<file path="config.mk">
export PLATFORM = ihp-sg13g2
export DESIGN_NAME = multi_cycle_control_unit
export DESIGN_NICKNAME = d
export VERILOG_FILES = /design/src/rtl/cpu_isa_pkg.sv /design/src/rtl/cu_decode.sv /design/src/rtl/multi_cycle_control_unit.sv
export SDC_FILE = /design/constraint.sdc
export NUM_CORES = 1
export LEC_CHECK = 0
export BUFFER_PORTS_ARGS = -buffer_cell sg13g2_buf_2
export CAP_MARGIN = 40
export CORE_AREA = 18 18 85 88
export CTS_BUF_LIST = sg13g2_buf_8
export DETAILED_ROUTE_END_ITERATION = 10
export DIE_AREA = 0 0 103 106
export GPL_ROUTABILITY_DRIVEN = 0
export PLACE_DENSITY = 0.61
export SYNTH_ARGS = -nofsm -noshare
export SYNTH_HDL_FRONTEND = slang
export SYNTH_SLANG_ARGS = --single-unit
</file>
<file path="constraint.sdc">
create_clock -name CLK -period 1.2 [get_ports CLK]
set_input_delay 0.24 -clock CLK [delete_from_list [all_inputs] [get_ports CLK]]
set_output_delay 0.24 -clock CLK [all_outputs]
set_load 0.1 [all_outputs]
</file>
<file path="src/rtl/cpu_isa_pkg.sv">
// Shared ISA constants for the multi-cycle core:
// opcodes, ALU codes, FSM states and PC source select.
package cpu_isa_pkg;

   localparam logic [5:0] OP_ADD  = 6'b000000;
   localparam logic [5:0] OP_SUB  = 6'b000001;
   localparam logic [5:0] OP_SLT  = 6'b000010;
   localparam logic [5:0] OP_AND  = 6'b000011;
   localparam logic [5:0] OP_NOR  = 6'b000100;
   localparam logic [5:0] OP_OR   = 6'b000101;
   localparam logic [5:0] OP_XOR  = 6'b000110;
   localparam logic [5:0] OP_SLLV = 6'b000111;
   localparam logic [5:0] OP_SRAV = 6'b001000;
   localparam logic [5:0] OP_SRLV = 6'b001001;
   localparam logic [5:0] OP_ADDI = 6'b010000;
   localparam logic [5:0] OP_SUBI = 6'b010001;
   localparam logic [5:0] OP_SLTI = 6'b010010;
   localparam logic [5:0] OP_ANDI = 6'b010011;
   localparam logic [5:0] OP_LUI  = 6'b010100;
   localparam logic [5:0] OP_NORI = 6'b010101;
   localparam logic [5:0] OP_ORI  = 6'b010110;
   localparam logic [5:0] OP_XORI = 6'b010111;
   localparam logic [5:0] OP_LW   = 6'b100000;
   localparam logic [5:0] OP_SW   = 6'b100001;
   localparam logic [5:0] OP_BEQ  = 6'b110000;
   localparam logic [5:0] OP_BNE  = 6'b110001;
   localparam logic [5:0] OP_J    = 6'b111000;
   localparam logic [5:0] OP_HALT = 6'b111111;

   localparam logic [3:0] ALU_ADD = 4'b0000;
   localparam logic [3:0] ALU_SUB = 4'b0001;
   localparam logic [3:0] ALU_SLT = 4'b0010;
   localparam logic [3:0] ALU_AND = 4'b0011;
   localparam logic [3:0] ALU_OR  = 4'b0100;
   localparam logic [3:0] ALU_XOR = 4'b0101;
   localparam logic [3:0] ALU_NOR = 4'b0110;
   localparam logic [3:0] ALU_LUI = 4'b0111;
   localparam logic [3:0] ALU_SLL = 4'b1000;
   localparam logic [3:0] ALU_SRA = 4'b1001;
   localparam logic [3:0] ALU_SRL = 4'b1010;

   localparam logic [1:0] PC_SEQ = 2'b00;
   localparam logic [1:0] PC_BR  = 2'b01;
   localparam logic [1:0] PC_JMP = 2'b10;

   typedef enum logic [2:0] {
      S_IF   = 3'd0,
      S_ID   = 3'd1,
      S_EXE  = 3'd2,
      S_MEM  = 3'd3,
      S_WB   = 3'd4,
      S_HALT = 3'd5
   } state_t;

   typedef enum logic [2:0] {
      C_ALUR, C_ALUI, C_LW, C_SW,
      C_BR, C_J, C_HALT, C_ILL
   } cls_t;

endpackage

</file>
<file path="src/rtl/cu_decode.sv">
// Static field decoder: latched opcode to ALU controls,
// operand/extension selects and instruction class.
module cu_decode
   import cpu_isa_pkg::*;
#(
   parameter int OP_W = 6
) (
   input  logic [OP_W-1:0] opQ,
   output logic [3:0]      aluOp,
   output logic            aluSrcB,
   output logic            extSel,
   output logic            regOut,
   output cls_t            cls
);

   logic [5:0] opc;
   assign opc = 6'(opQ);

   always_comb begin
      aluOp   = ALU_ADD;
      aluSrcB = 1'b0;
      extSel  = 1'b0;
      regOut  = 1'b0;
      cls     = C_ILL;
      unique case (1'b1)
         (opc == OP_ADD):  begin cls = C_ALUR; aluOp = ALU_ADD; end
         (opc == OP_SUB):  begin cls = C_ALUR; aluOp = ALU_SUB; end
         (opc == OP_SLT):  begin cls = C_ALUR; aluOp = ALU_SLT; end
         (opc == OP_AND):  begin cls = C_ALUR; aluOp = ALU_AND; end
         (opc == OP_NOR):  begin cls = C_ALUR; aluOp = ALU_NOR; end
         (opc == OP_OR):   begin cls = C_ALUR; aluOp = ALU_OR;  end
         (opc == OP_XOR):  begin cls = C_ALUR; aluOp = ALU_XOR; end
         (opc == OP_SLLV): begin cls = C_ALUR; aluOp = ALU_SLL; end
         (opc == OP_SRAV): begin cls = C_ALUR; aluOp = ALU_SRA; end
         (opc == OP_SRLV): begin cls = C_ALUR; aluOp = ALU_SRL; end
         (opc == OP_ADDI): begin cls = C_ALUI; aluOp = ALU_ADD; extSel = 1'b1; end
         (opc == OP_SUBI): begin cls = C_ALUI; aluOp = ALU_SUB; extSel = 1'b1; end
         (opc == OP_SLTI): begin cls = C_ALUI; aluOp = ALU_SLT; extSel = 1'b1; end
         (opc == OP_ANDI): begin cls = C_ALUI; aluOp = ALU_AND; end
         (opc == OP_LUI):  begin cls = C_ALUI; aluOp = ALU_LUI; end
         (opc == OP_NORI): begin cls = C_ALUI; aluOp = ALU_NOR; end
         (opc == OP_ORI):  begin cls = C_ALUI; aluOp = ALU_OR;  end
         (opc == OP_XORI): begin cls = C_ALUI; aluOp = ALU_XOR; end
         (opc == OP_LW):   begin cls = C_LW; extSel = 1'b1; end
         (opc == OP_SW):   begin cls = C_SW; extSel = 1'b1; end
         (opc == OP_BEQ):  begin cls = C_BR; aluOp = ALU_SUB; extSel = 1'b1; end
         (opc == OP_BNE):  begin cls = C_BR; aluOp = ALU_SUB; extSel = 1'b1; end
         (opc == OP_J):    cls = C_J;
         (opc == OP_HALT): cls = C_HALT;
         default:          cls = C_ILL;
      endcase
      aluSrcB = (cls == C_ALUI) || (cls == C_LW) || (cls == C_SW);
      regOut  = (cls == C_ALUR);
   end

endmodule

</file>
<file path="src/rtl/multi_cycle_control_unit.sv">
// Multi-cycle control FSM: IF/ID/EXE/MEM/WB/HALT sequencing
// with combinational strobes from state and latched opcode.
module multi_cycle_control_unit
   import cpu_isa_pkg::*;
#(
   parameter int OP_W    = 6,
   parameter int ALUOP_W = 4,
   parameter int STATE_W = 3
) (
   input  logic               CLK,
   input  logic               Reset,
   input  logic [OP_W-1:0]    op,
   input  logic               zero,
   input  logic               mem_ready,
   output logic               PCWre,
   output logic [1:0]         PCSrc,
   output logic               IRWre,
   output logic               InsMemRW,
   output logic               ExtSel,
   output logic               ALUSrcB,
   output logic [ALUOP_W-1:0] ALUOp,
   output logic               DataMemRW,
   output logic               DataMemEn,
   output logic               ALUM2Reg,
   output logic               RegWre,
   output logic               RegOut,
   output logic               illegal,
   output logic               halted,
   output logic [STATE_W-1:0] state_o
);

   state_t          state, nxt;
   logic [OP_W-1:0] opQ;
   logic [3:0]      decAluOp;
   logic            decSrcB, decExt, decRegOut;
   cls_t            cls;
   logic            take;

   cu_decode #(.OP_W(OP_W)) uDecode (
      .opQ    (opQ),
      .aluOp  (decAluOp),
      .aluSrcB(decSrcB),
      .extSel (decExt),
      .regOut (decRegOut),
      .cls    (cls)
   );

   assign take = (6'(opQ) == OP_BNE) ? !zero : zero;

   always_ff @(posedge CLK or posedge Reset) begin
      if (Reset) begin
         state <= S_IF;
         opQ   <= '0;
      end else begin
         state <= nxt;
         if (state == S_IF) opQ <= op;
      end
   end

   always_comb begin
      nxt       = state;
      PCWre     = 1'b0;
      PCSrc     = PC_SEQ;
      IRWre     = 1'b0;
      InsMemRW  = 1'b0;
      ExtSel    = 1'b0;
      ALUSrcB   = 1'b0;
      ALUOp     = '0;
      DataMemRW = 1'b0;
      DataMemEn = 1'b0;
      ALUM2Reg  = 1'b0;
      RegWre    = 1'b0;
      RegOut    = 1'b0;
      illegal   = 1'b0;
      halted    = 1'b0;
      unique case (state)
         S_IF: begin
            IRWre    = 1'b1;
            InsMemRW = 1'b1;
            nxt      = S_ID;
         end
         S_ID: begin
            nxt = S_EXE;
            if (cls == C_J) begin
               PCWre = 1'b1;
               PCSrc = PC_JMP;
               nxt   = S_IF;
            end else if (cls == C_HALT) begin
               nxt = S_HALT;
            end else if (cls == C_ILL) begin
               illegal = 1'b1;
               PCWre   = 1'b1;
               nxt     = S_IF;
            end
         end
         S_EXE: begin
            ALUSrcB = decSrcB;
            ExtSel  = decExt;
            ALUOp   = ALUOP_W'(decAluOp);
            if (cls == C_BR) begin
               PCWre = 1'b1;
               PCSrc = take ? PC_BR : PC_SEQ;
               nxt   = S_IF;
            end else if (cls == C_LW || cls == C_SW) begin
               nxt = S_MEM;
            end else begin
               nxt = S_WB;
            end
         end
         S_MEM: begin
            DataMemEn = 1'b1;
            DataMemRW = (cls == C_SW);
            if (mem_ready) begin
               if (cls == C_SW) begin
                  PCWre = 1'b1;
                  nxt   = S_IF;
               end else begin
                  nxt = S_WB;
               end
            end
         end
         S_WB: begin
            RegWre   = 1'b1;
            PCWre    = 1'b1;
            ALUM2Reg = (cls == C_LW);
            RegOut   = decRegOut;
            nxt      = S_IF;
         end
         S_HALT: halted = 1'b1;
         default: nxt = S_IF;
      endcase
      // Reset dominates every strobe, including the IF fetch strobes
      if (Reset) begin
         nxt      = S_IF;
         PCWre    = 1'b0;
         PCSrc    = PC_SEQ;
         IRWre    = 1'b0;
         InsMemRW = 1'b0;
         ExtSel   = 1'b0;
         ALUSrcB  = 1'b0;
         ALUOp    = '0;
         DataMemRW = 1'b0;
         DataMemEn = 1'b0;
         ALUM2Reg = 1'b0;
         RegWre   = 1'b0;
         RegOut   = 1'b0;
         illegal  = 1'b0;
         halted   = 1'b0;
      end
   end

   assign state_o = STATE_W'(state);

endmodule

</file>
== After elaboration in Yosys (flattened, before gate mapping) ==
Cells that the tools add are included.
Word-level totals
  memories kept: 0
  RAM bits: 0
  memory bits (read-only): 0
  bits in latches: 0
  register bits: 9
Cells by class
  equality and inequality tests: 37
  add/sub/neg operators: 0
  magnitude comparators: 0
  div/mod/pow operators: 0
  reduce and logical (&&, ||, !) cells: 18
  multipliers: 0
  mux-type cells: 49
  bitwise gates (word level): 0
  shift operators: 0
Operators with widths (number)
  $eq 6x5->1 const B: 8
  $pmux 4 s10: 1
  $eq 6x6->1 const B: 6
  $mux 1: 32
  $eq 6x3->1 const B: 4
  $mux 3: 7
  $pmux 3 s7: 1
  $eq 3x3->1 const B: 6
  $pmux 3 s5: 1
  $eq 3x2->1 const B: 4
  $eq 6x2->1 const B: 2
  $eq 6x4->1 const B: 2
  $reduce_or 2->1: 6
  $reduce_or 10->1: 1
  $mux 4: 2
  $reduce_or 8->1: 1
  $reduce_or 7->1: 1
  $eq 3x1->1 const B: 2
  $eq 6x1->1 const B: 1
  $logic_not 3->1: 2
  $logic_not 6->1: 1
  $mux 2: 3
  $pmux 1 s4: 1
  $pmux 2 s2: 1
  other kinds (6): 8

== Longest topological paths before layout ==
Gate-level depths: netlist (run 1).
  word-level depth: 9
  gate-level depth with buffers: 5
  mapped depth without buffers: 4

== Hierarchy ==
Synthesis (run 1) repeated with hierarchy kept, for this count alone.
Second synthesis, totals
  cells, all modules: 135
  area, all modules: 1741.7 sq um
Modules (own cells, without submodules)
  multi_cycle_control_unit: area an instance 1221.0 sq um, seq. area each 440.9 sq um, instances 1, cells an instance 82
  cu_decode: area an instance 520.7 sq um, seq. area each 0.0 sq um, instances 1, cells an instance 53

== Worst setup path before layout (run 1) ==
No wires, ideal clock.
  path kind: register -> output
  from: register state[0] (netlist: state_o[0])
  to: output ALUM2Reg
  path buffers: 1
  setup slack: -1.137 ns
  data arrival time: 2.097 ns
  stages on the path, launching flop included: 5
  cells stage by stage: dfrbpq_1 -> buf_8 -> or2_1 -> or2_1 -> nor4_1
Between the ends
  longest elaborated chain between the ends: 3
Ends and longest elaborated chain
  from (decl): line multi_cycle_control_unit.sv:32  | state_t state, nxt;
  from (signal assigned): line multi_cycle_control_unit.sv:55  | state <= nxt;
  $eq 3x3->1: line multi_cycle_control_unit.sv:76  | unique case (state)
  $mux 1: line multi_cycle_control_unit.sv:76
  $mux 1: line multi_cycle_control_unit.sv:133  | if (Reset) begin
  to (decl): line multi_cycle_control_unit.sv:24  | output logic ALUM2Reg,
Every way passes these cells.

== Worst setup path in the final report (run 1) ==
  from: register opQ[4]
  to: output ALUOp[0]
Between the ends
  longest elaborated chain between the ends: 5
Ends and longest elaborated chain
  from (decl): line multi_cycle_control_unit.sv:33  | logic [OP_W-1:0] opQ;
  from (signal assigned): line multi_cycle_control_unit.sv:56  | if (state == S_IF) opQ <= op;
  $eq 6x6->1 (tied with other cells): line cu_decode.sv:47  | (opc == OP_BNE): begin cls = C_BR; aluOp = ALU_SUB; extSel = 1'b1; end
  $reduce_or 4->1 (no source line) or $reduce_or 2->1 (tied branches)
  $pmux 4 s10 (*): line cu_decode.sv:25  | unique case (1'b1)
  $mux 4 (*): line multi_cycle_control_unit.sv:76
  $mux 4 (*): line multi_cycle_control_unit.sv:133
  to (decl): line multi_cycle_control_unit.sv:21  | output logic [ALUOP_W-1:0] ALUOp,
Mark *: on every way between the ends. The rest lies on a longest branch, timed or not.

==> results.sh, run 1 <==
export IMPL_run_status="finished, violations left"
export IMPL_violations="negative setup slack"
export IMPL_die_height_um=106
export IMPL_cts_hold_buf=0
export IMPL_yosys_area_share_simple_pct=39.3
export IMPL_layout_nets=237
export IMPL_swShare_pct=42.7
export IMPL_areaGrowthSynthToFinish_pct=84.2
export IMPL_tap_cells=0
export IMPL_finalCriticalPeriod_ns=1.35
export IMPL_vias=1300
export IMPL_start_util_pct=37.8
export IMPL_cp_required_ns=0.96
export IMPL_wl_metal3_mm=1.88
export IMPL_synthTopCellsByArea="dfrbpq_1 26%, buf_8 6.9%, o21ai_1 6.9%, nor2_1 4.7%, mux2_1 4.2%"
export IMPL_drv_fanout=0
export IMPL_worst_slack_ns=-0.148
export IMPL_maxCapViolCount=0
export IMPL_p_leak_nw=126
export IMPL_vias_per_cell=5.75
export IMPL_pwr_share_comb_pct=66.7
export IMPL_nFillCells=212
export IMPL_grt_pass1_vias=1249
export IMPL_drt_initial_drc_count=129
export IMPL_clk_pin_slew_ns=0.02
export IMPL_htreeDepth=1
export IMPL_place_ws_ns=-0.0377
export IMPL_ios=31
export IMPL_worstSkewPairLatency_ns=0.12
export IMPL_ant_nets=0
export IMPL_regArea_um2=457
export IMPL_whs_ns=0.275
export IMPL_wl_metal4_um=328
export IMPL_synth_xor_area_share_pct=1.69
export IMPL_core_mm2=0.00454
export IMPL_grt_use_total_pct=6.27
export IMPL_drive_above_1_share_pct=41.6
export IMPL_reg2reg_to="state_o[1]"
export IMPL_finalHoldViolCount=0
export IMPL_synth_area_leader_cell="dfrbpq_1"
export IMPL_clockRootBuffer="buf_8"
export IMPL_timing_final_crit_share_pct=112
export IMPL_final_util_pct=69.6
export IMPL_overflow=0
export IMPL_cp_end_kind="output pin"
export IMPL_multi_input_area_mm2=0.00112
export IMPL_grt_start_max_net_pins=9
export IMPL_syn_num_nets=135
export IMPL_seqPwrFrac_pct=24.5
export IMPL_die_w_um=103
export IMPL_clkPwrFrac_pct=8.8
export IMPL_peakVddDrop_mv=13.9
export IMPL_path_max_fanout=5
export IMPL_syn_area_per_cell_um2=13.7
export IMPL_synth_distinct_cells=31
export IMPL_r2r_start="state_o[0]"
export IMPL_synth_seq_area_share_pct=25.7
export IMPL_ys_warn_count=1
export IMPL_synth_comb_area_leader="simple AND/OR/NAND/NOR gates"
export IMPL_tightest_slew_ns=0.224
export IMPL_cts_buffers=3
export IMPL_io_buffers=30
export IMPL_firstDrtPassIters=4
export IMPL_maxSlewHeadroom_pct=91.1
export IMPL_numClockSinks=9
export IMPL_min_delay_start="op[2]"
export IMPL_cp_start_kind="register"
export IMPL_synth_compound_area_share_pct=15.9
export IMPL_arrival_ns=1.11
export IMPL_hold_path_cell_count=3
export IMPL_critical_path_class="reg -> out"
export IMPL_p_int_mw=1.75
export IMPL_netlist_instances=125
export IMPL_total_power_mw=3.05
export IMPL_drt_metal2_wl_mm=2.94
export IMPL_rsz0062_at_grt="yes"
export IMPL_synth_top_cell_area_share_pct=25.7
export IMPL_cts_tree="done"
export IMPL_synth_mux_area_fraction_pct=4.23
export IMPL_finalClockSkew_ns=0.000560
export IMPL_min_to="opQ[2]"
export IMPL_placed_area_mm2=0.00269
export IMPL_stdcell_area_mm2=0.00316
export IMPL_p_sw_mw=1.30
export IMPL_die_area_mm2=0.0109
export IMPL_synth_seq_cells=9
export IMPL_grt_pass1_wl_mm=7.68
export IMPL_drc_errors=0
export IMPL_maxSlewViolCount=0
export IMPL_yosys_most_used_dff="dfrbpq_1"
export IMPL_row_count=18
export IMPL_n_antenna_cell=0
export IMPL_ff2ff_path_depth=11
export IMPL_hp_class="in -> reg"
export IMPL_reg2reg_slack_ns=0.07
export IMPL_wl_per_cell_um=22.8
export IMPL_syn_area_mm2=0.00171
export IMPL_finalSetupViolations=14
export IMPL_max_clock_freq_ghz=0.742
export IMPL_power_per_cell_area_mw_per_mm2=966
export IMPL_dp_hpwl_mm=3.52
export IMPL_wl_mm=5.15
export IMPL_antenna_found_initial=0
export IMPL_clock_path_buffers=2
-- repair_timing --
action                                  4_1_cts  5_1_grt
cloned                                        0        0
gates resized for setup                      21       10
pin swaps                                    14       18
endpoints found under the setup margin       13       14
setup buffers                                24       20
-- sequential cells by signal (all words and copies together) (netlist names) --
name     count
opQ          6
state_o      3
-- power by group through the flow --
| stage | clock (mW) | sequential [mW] | combinational, mW |
|---|---|---|---|
| after floorplan | 0 | 0.773 | 1.22 |
| after global placement | 0 | 0.735 | 1.57 |
| after global routing | 0.287 | 0.770 | 2.18 |
| after CTS | 0.271 | 0.751 | 1.84 |
| after detailed placement | 0 | 0.742 | 1.62 |
| final | 0.268 | 0.749 | 2.03 |
-- worst max-delay path by stage --
stage,start,end,cells after the start
floorplan,state_o[2],PCWre,4
global placement,opQ[1],PCWre,6
detailed placement,Reset,PCWre,8
CTS,opQ[4],ALUOp[0],7
global route,opQ[4],ALUOp[0],7
finish,opQ[4],ALUOp[0],7
-- metal layers --
metal	vias up	global-route usage [%]	share of wire, %
Metal4	0	0.607	6.4
Metal5	-	0	0
Metal3	59	8.61	36
Metal1	642	-	-
Metal2	599	17.4	57
-- area by class of cell --
class	count	area share [%]
multi-input cells	101	35.6
flip-flops and latches	9	14.5
clock inverters	1	0.172
clock buffers	3	2.24
repair buffers	106	46.2
inverters	6	1.32
-- logic make-up after synthesis --
family                    count (synthesis)
DFF                                       9
muxes                                     4
and+or+nand+nor                          68
AOI/OAI and AO/OA                        27
xor gates and xnor gates                  2
buffers and inverters                    15
-- stage by stage --
step,instances,TNS [ns]
6_report,226,-1.34
5_1_grt,226,-2.14
3_5_place_dp,183,-0.0882
4_1_cts,210,-0.594
2_1_floorplan,125,-3.89
3_3_place_gp,183,-0.00188
-- critical path: stages, from the launching register on --
cell and delay [ns]:
dfrbpq_2 0.21, buf_1 0.09, xor2_1 0.10, a22oi_1 0.08, a21o_1 0.12, a221oi_1 0.16, buf_2 0.13, buf_16 0.09
-- layout by cell type, fill, tap and decap left out, drive strengths merged, types with 6 or more instances in the layout --
cell    synthesis  final
buf             9    109
o21ai          13     13
nor2           12     12
dfrbpq          9      9
nor3            9      9
nand2           8      8
or2             7      7
inv             6      7
nor2b           6      6
and2            6      6
nand2b          6      6
a21oi           6      6
-- synth_stat cells (3+ instances only) --
cell and number:
or2_1 7, inv_1 6, and3_1 5, nor2_1 11, nand2b_1 4, nor3_1 6, nand2_1 8, mux2_1 4
o21ai_1 13, nor3_2 3, a21o_1 3, buf_8 5, nor2b_1 5, nand3_1 3, a21oi_1 6, a22oi_1 3
dfrbpq_1 9, and2_1 6
(Power assumes the default switching activity.)
==> run 2: changes to the inputs <==
--- a/config.mk
+++ b/config.mk
@@ -7,11 +7,12 @@
 export LEC_CHECK = 0
 export BUFFER_PORTS_ARGS = -buffer_cell sg13g2_buf_2
 export CAP_MARGIN = 40
-export CORE_AREA = 18 18 85 88
+export CORE_AREA = 22 22 89 92
 export CTS_BUF_LIST = sg13g2_buf_8
 export DETAILED_ROUTE_END_ITERATION = 10
-export DIE_AREA = 0 0 103 106
+export DIE_AREA = 0 0 111 114
 export GPL_ROUTABILITY_DRIVEN = 0
+export HOLD_SLACK_MARGIN = 0.05
 export PLACE_DENSITY = 0.61
 export SYNTH_ARGS = -nofsm -noshare
 export SYNTH_HDL_FRONTEND = slang
==> run 2 against run 1 <==
Compared with the run above:
- the run still ends with negative setup slack unresolved
- die area is 16% higher
- total power is 1.0% lower
- utilization is 0.64 points lower
- clock skew hardly changed
- routed wire length is 3.7% lower
- register-to-register slack worse by 0.12 ns
- critical path depth is 1 higher
- clock-buffer cell count stayed put
- critical path type unchanged
- largest cell class unchanged
==> results.sh, run 2 (synthesized netlist as in run 1, its figures left out) <==
export IMPL_total_power_mw=3.02
export IMPL_critical_path_class="reg -> out"
export IMPL_n_antenna_cell=0
export IMPL_drt_metal2_wl_mm=2.66
export IMPL_hp_class="in -> reg"
export IMPL_tightest_slew_ns=0.243
export IMPL_cp_start_kind="register"
export IMPL_cts_buffers=3
export IMPL_critical_path_top_delay_family="buffers and inverters"
export IMPL_areaGrowthSynthToFinish_pct=82.5
export IMPL_cts_tree="done"
export IMPL_p_leak_nw=125
export IMPL_arrival_ns=1.07
export IMPL_worst_slack_ns=-0.108
export IMPL_path_buf_inv=5
export IMPL_final_cells=215
export IMPL_nFillCells=229
export IMPL_top_register="opQ"
export IMPL_worstSkewPairLatency_ns=0.12
export IMPL_finalCriticalPeriod_ns=1.31
export IMPL_final_common_cell="buf_1"
export IMPL_antenna_found_initial=0
export IMPL_timing_final_crit_share_pct=109
export IMPL_overflow=0
export IMPL_layout_nets=226
export IMPL_cp_required_ns=0.96
export IMPL_die_height_um=114
export IMPL_vias=1225
export IMPL_wl_metal4_um=410
export IMPL_power_per_cell_area_mw_per_mm2=965
export IMPL_wl_mm=4.96
export IMPL_reg2reg_slack_ns=-0.05
export IMPL_vias_per_cell=5.70
export IMPL_htreeDepth=1
export IMPL_grt_use_total_pct=5.51
export IMPL_maxSlewViolCount=0
export IMPL_rsz0062_at_grt="yes"
export IMPL_ant_nets=0
export IMPL_drv_fanout=0
export IMPL_die_area_mm2=0.0127
export IMPL_drt_initial_drc_count=108
export IMPL_clk_pin_slew_ns=0.02
export IMPL_start_util_pct=37.8
export IMPL_path_max_fanout=6
export IMPL_peakVddDrop_mv=15.6
export IMPL_multi_input_area_mm2=0.00115
export IMPL_path_cells="buf_8, o21ai_1, a22oi_1, nand3_1, buf_1, buf_2, inv_4, buf_16"
export IMPL_violations="negative setup slack"
export IMPL_wl_metal3_mm=1.90
export IMPL_tap_cells=0
export IMPL_io_buffers=30
export IMPL_finalSetupViolations=11
export IMPL_drc_errors=0
export IMPL_firstDrtPassIters=4
export IMPL_clockRootBuffer="buf_8"
export IMPL_max_stage_delay_ns=0.23
export IMPL_cts_hold_buf=0
export IMPL_grt_pass1_vias=1197
export IMPL_regArea_um2=454
export IMPL_place_inst=183
export IMPL_finalHoldViolCount=0
export IMPL_numClockSinks=9
export IMPL_drive_above_1_share_pct=44.2
export IMPL_largest_reg_flops=6
export IMPL_dp_hpwl_mm=3.70
export IMPL_fin_setup_tns_ns=-0.686
export IMPL_placed_area_mm2=0.00270
export IMPL_max_clock_freq_ghz=0.765
export IMPL_row_count=18
export IMPL_die_w_um=111
export IMPL_ios=31
export IMPL_grt_pass1_wl_mm=7.65
export IMPL_maxSlewHeadroom_pct=90.3
export IMPL_wl_per_cell_um=23.1
export IMPL_maxCapViolCount=0
export IMPL_clock_path_buffers=2
export IMPL_cp_end_kind="output pin"
export IMPL_core_mm2=0.00454
export IMPL_grt_start_max_net_pins=9
export IMPL_whs_ns=0.277
export IMPL_cp_slowest_cell="dfrbpq_2"
export IMPL_finalClockSkew_ns=0.000406
export IMPL_run_status="finished, violations left"
export IMPL_final_cell_mix="46 x buf_1, 27 x buf_2, 15 x buf_16"
export IMPL_stdcell_area_mm2=0.00313
[run 2: changes by cell type in the layout (fill, tap and decap cells not counted), sizes merged]
cell  delta
buf     -11
[run 2: report_power, final]
group	internal [mW]	switching, mW	total, mW
Combinational	0.952	1.07	2.02
Sequential	0.605	0.132	0.738
Clock	0.186	0.0791	0.265
Total	1.74	1.28	3.02
[run 2: layout make-up]
cell class / instances / share of cell area, %
Inverter: 6 / 1.45
Timing Repair Buffer: 95 / 44.9
Multi-Input combinational cell: 101 / 36.7
Clock buffer: 3 / 2.26
Clock inverter: 1 / 0.174
Sequential cell: 9 / 14.5
[run 2: worst min-delay path, stage by stage]
cell	delay, ns
buf_2	0.06
nand2_1	0.03
o21ai_1	0.04
[run 2: repair_timing]
| action | CTS | global route |
|---|---|---|
| setup buffers | 21 | 9 |
| cloned | 0 | 0 |
| endpoints found under the setup margin | 12 | 14 |
| pin swaps | 13 | 20 |
| resized for setup | 18 | 20 |
[run 2: final timing paths]
path                       startpoint          to  depth (start not counted)
setup reg to reg           state_o[2]  state_o[1]                         12
max in group asynchronous       Reset      opQ[1]                          4
hold reg to reg            state_o[0]  state_o[0]                          3
setup / recovery               opQ[2]     illegal                          8
min in group asynchronous       Reset  state_o[0]                          3
hold / removal                  op[2]      opQ[2]                          3
[run 2: metal layers]
metal	up-vias	share of wire, %	GRT usage [%]
Metal1	618	-	-
Metal2	541	53	15.2
Metal3	66	38	7.63
Metal4	0	8.3	0.358
Metal5	-	0	0
[run 2: per-stage QoR]
step           worst slack, ns  utilization [%]
2_1_floorplan           -0.672                -
3_3_place_gp          -0.00533             59.6
3_5_place_dp           -0.0277             59.6
4_1_cts                -0.0890             66.0
5_1_grt                 -0.181             68.9
6_report                -0.108             68.9
==> run 3: changes to the inputs <==
--- a/config.mk
+++ b/config.mk
@@ -7,13 +7,13 @@
 export LEC_CHECK = 0
 export BUFFER_PORTS_ARGS = -buffer_cell sg13g2_buf_2
 export CAP_MARGIN = 40
-export CORE_AREA = 22 22 89 92
+export CORE_AREA = 22 22 108 94
 export CTS_BUF_LIST = sg13g2_buf_8
 export DETAILED_ROUTE_END_ITERATION = 10
-export DIE_AREA = 0 0 111 114
+export DIE_AREA = 0 0 130 116
 export GPL_ROUTABILITY_DRIVEN = 0
 export HOLD_SLACK_MARGIN = 0.05
-export PLACE_DENSITY = 0.61
+export PLACE_DENSITY = 0.49
 export SYNTH_ARGS = -nofsm -noshare
 export SYNTH_HDL_FRONTEND = slang
 export SYNTH_SLANG_ARGS = --single-unit
==> run 3 against run 2 <==
Compared with the run above:
- the run still ends with negative setup slack unresolved
- cell count is 3.7% higher
- via count down 1.1%
- clock-buffer cell count did not move
- largest power group unchanged
- highest routed layer unchanged
==> results.sh, run 3 (synthesized netlist as in run 1, its figures left out) <==
export IMPL_run_status="finished, violations left"
export IMPL_violations="negative setup slack"
export IMPL_min_to="opQ[2]"
export IMPL_arrival_ns=1.13
export IMPL_grt_pass1_vias=1141
export IMPL_die_area_mm2=0.0151
export IMPL_max_stage_delay_ns=0.24
export IMPL_timing_final_crit_share_pct=114
export IMPL_drive_above_1_share_pct=41.7
export IMPL_reg2reg_to="state_o[2]"
export IMPL_cp_slowest_cell="nand4_1"
export IMPL_grt_pass1_wl_mm=7.21
export IMPL_reg2reg_slack_ns=0.09
export IMPL_peakVddDrop_mv=7.86
export IMPL_vias_per_cell=5.43
export IMPL_clock_path_buffers=2
export IMPL_vias=1212
export IMPL_clockRootBuffer="buf_8"
export IMPL_row_count=18
export IMPL_htreeDepth=1
export IMPL_cp_end_kind="output pin"
export IMPL_worstSkewPairLatency_ns=0.12
export IMPL_layout_nets=234
export IMPL_finalClockSkew_ns=0.00167
export IMPL_stdcell_area_mm2=0.00311
export IMPL_maxSlewHeadroom_pct=90.6
export IMPL_dp_hpwl_mm=3.69
export IMPL_nFillCells=349
export IMPL_die_height_um=116
export IMPL_finalCriticalPeriod_ns=1.37
export IMPL_tightest_slew_ns=0.236
export IMPL_max_clock_freq_ghz=0.732
export IMPL_finalHoldViolCount=0
export IMPL_top_register="opQ"
export IMPL_r2r_start="opQ[4]"
export IMPL_cts_buffers=3
export IMPL_maxSlewViolCount=0
export IMPL_final_cell_mix="52 x buf_1, 31 x buf_2, 13 x o21ai_1, 13 x buf_16, 10 x buf_8"
export IMPL_antenna_found_initial=0
export IMPL_final_cells=223
export IMPL_regArea_um2=455
export IMPL_firstDrtPassIters=4
export IMPL_wl_per_cell_um=22.0
export IMPL_numClockSinks=9
export IMPL_place_ws_ns=-0.0701
export IMPL_power_per_cell_area_mw_per_mm2=971
export IMPL_areaGrowthSynthToFinish_pct=81.5
export IMPL_cts_tree="done"
export IMPL_finalSetupViolations=9
export IMPL_die_w_um=130
export IMPL_overflow=0
export IMPL_multi_input_area_mm2=0.00112
export IMPL_tap_cells=0
export IMPL_place_inst=194
export IMPL_grt_start_max_net_pins=9
export IMPL_wl_mm=4.90
export IMPL_maxCapViolCount=0
export IMPL_ant_nets=0
export IMPL_hp_class="in -> reg"
export IMPL_io_buffers=30
export IMPL_path_cells="buf_8, and3_1, a22oi_1, nand3_1, nand4_1, buf_16"
export IMPL_core_mm2=0.00585
export IMPL_n_antenna_cell=0
export IMPL_placed_area_mm2=0.00269
export IMPL_critical_path_top_delay_family="simple AND/OR/NAND/NOR gates"
export IMPL_critical_path_class="reg -> out"
export IMPL_cts_hold_buf=0
export IMPL_ios=31
export IMPL_largest_reg_flops=6
export IMPL_path_max_fanout=6
export IMPL_grt_use_total_pct=4.18
export IMPL_clk_pin_slew_ns=0.02
export IMPL_final_common_cell="buf_1"
export IMPL_start_util_pct=29.3
export IMPL_drc_errors=0
export IMPL_p_leak_nw=204
export IMPL_cp_required_ns=0.96
export IMPL_drt_initial_drc_count=61
export IMPL_worst_slack_ns=-0.165
export IMPL_cp_start_kind="register"
export IMPL_hold_path_cell_count=3
export IMPL_drv_fanout=0
export IMPL_min_delay_start="op[2]"
export IMPL_path_buf_inv=2
export IMPL_ff2ff_path_depth=8
export IMPL_rsz0062_at_grt="yes"
export IMPL_total_power_mw=3.02
[run 3: worst min-delay path: stages]
cell and delay (ns):
buf_2 0.06, nand2_1 0.03, o21ai_1 0.04
[run 3: worst max-delay path by stage]
stage	from	end	slack (ns)	depth (start not counted)
6_report	opQ[1]	PCWre	-0.17	6
5_1_grt	opQ[1]	PCWre	-0.25	6
4_1_cts	opQ[4]	ALUOp[0]	-0.16	7
3_5_place_dp	opQ[1]	PCWre	-0.07	6
3_3_place_gp	opQ[1]	ALUOp[0]	-0.04	7
2_1_floorplan	state_o[2]	PCWre	-0.67	4
[run 3: per-stage QoR]
step	hold slack, ns	utilization [%]	setup TNS, ns
final	0.275	53.2	-0.841
after global routing	0.283	53.2	-1.67
after floorplan	0.336	-	-3.89
after detailed placement	0.373	46.0	-0.204
after global placement	0.371	46.0	-0.105
after CTS	0.269	50.5	-0.754
[run 3: what timing repair did]
item	CTS	global route
hold endpoints to repair	0	0
pin swaps	14	17
endpoints found under the setup margin	13	15
resized for setup	21	18
setup buffers	13	13
[run 3: metal layers]
metal / wire length [µm] / vias to the layer above / GRT usage [%]
Metal5: 0 / - / 0
Metal4: 133 / 0 / 0
Metal3: 2120 / 24 / 6.53
Metal2: 2650 / 554 / 10.7
Metal1: - / 634 / -
[run 3: where the power goes]
group          switching, mW  internal [mW]  total [mW]
Combinational           1.05          0.959        2.01
Clock                 0.0780          0.186       0.264
Sequential             0.139          0.609       0.748
Total                   1.27           1.75        3.02
[run 3: layout make-up]
type / instances / share of cell area [%]
clock buffers: 3 / 2.27
repair buffers: 103 / 45.4
inverters: 6 / 1.34
clock inverters: 1 / 0.175
multi-input cells: 101 / 36.2
flip-flops and latches: 9 / 14.6
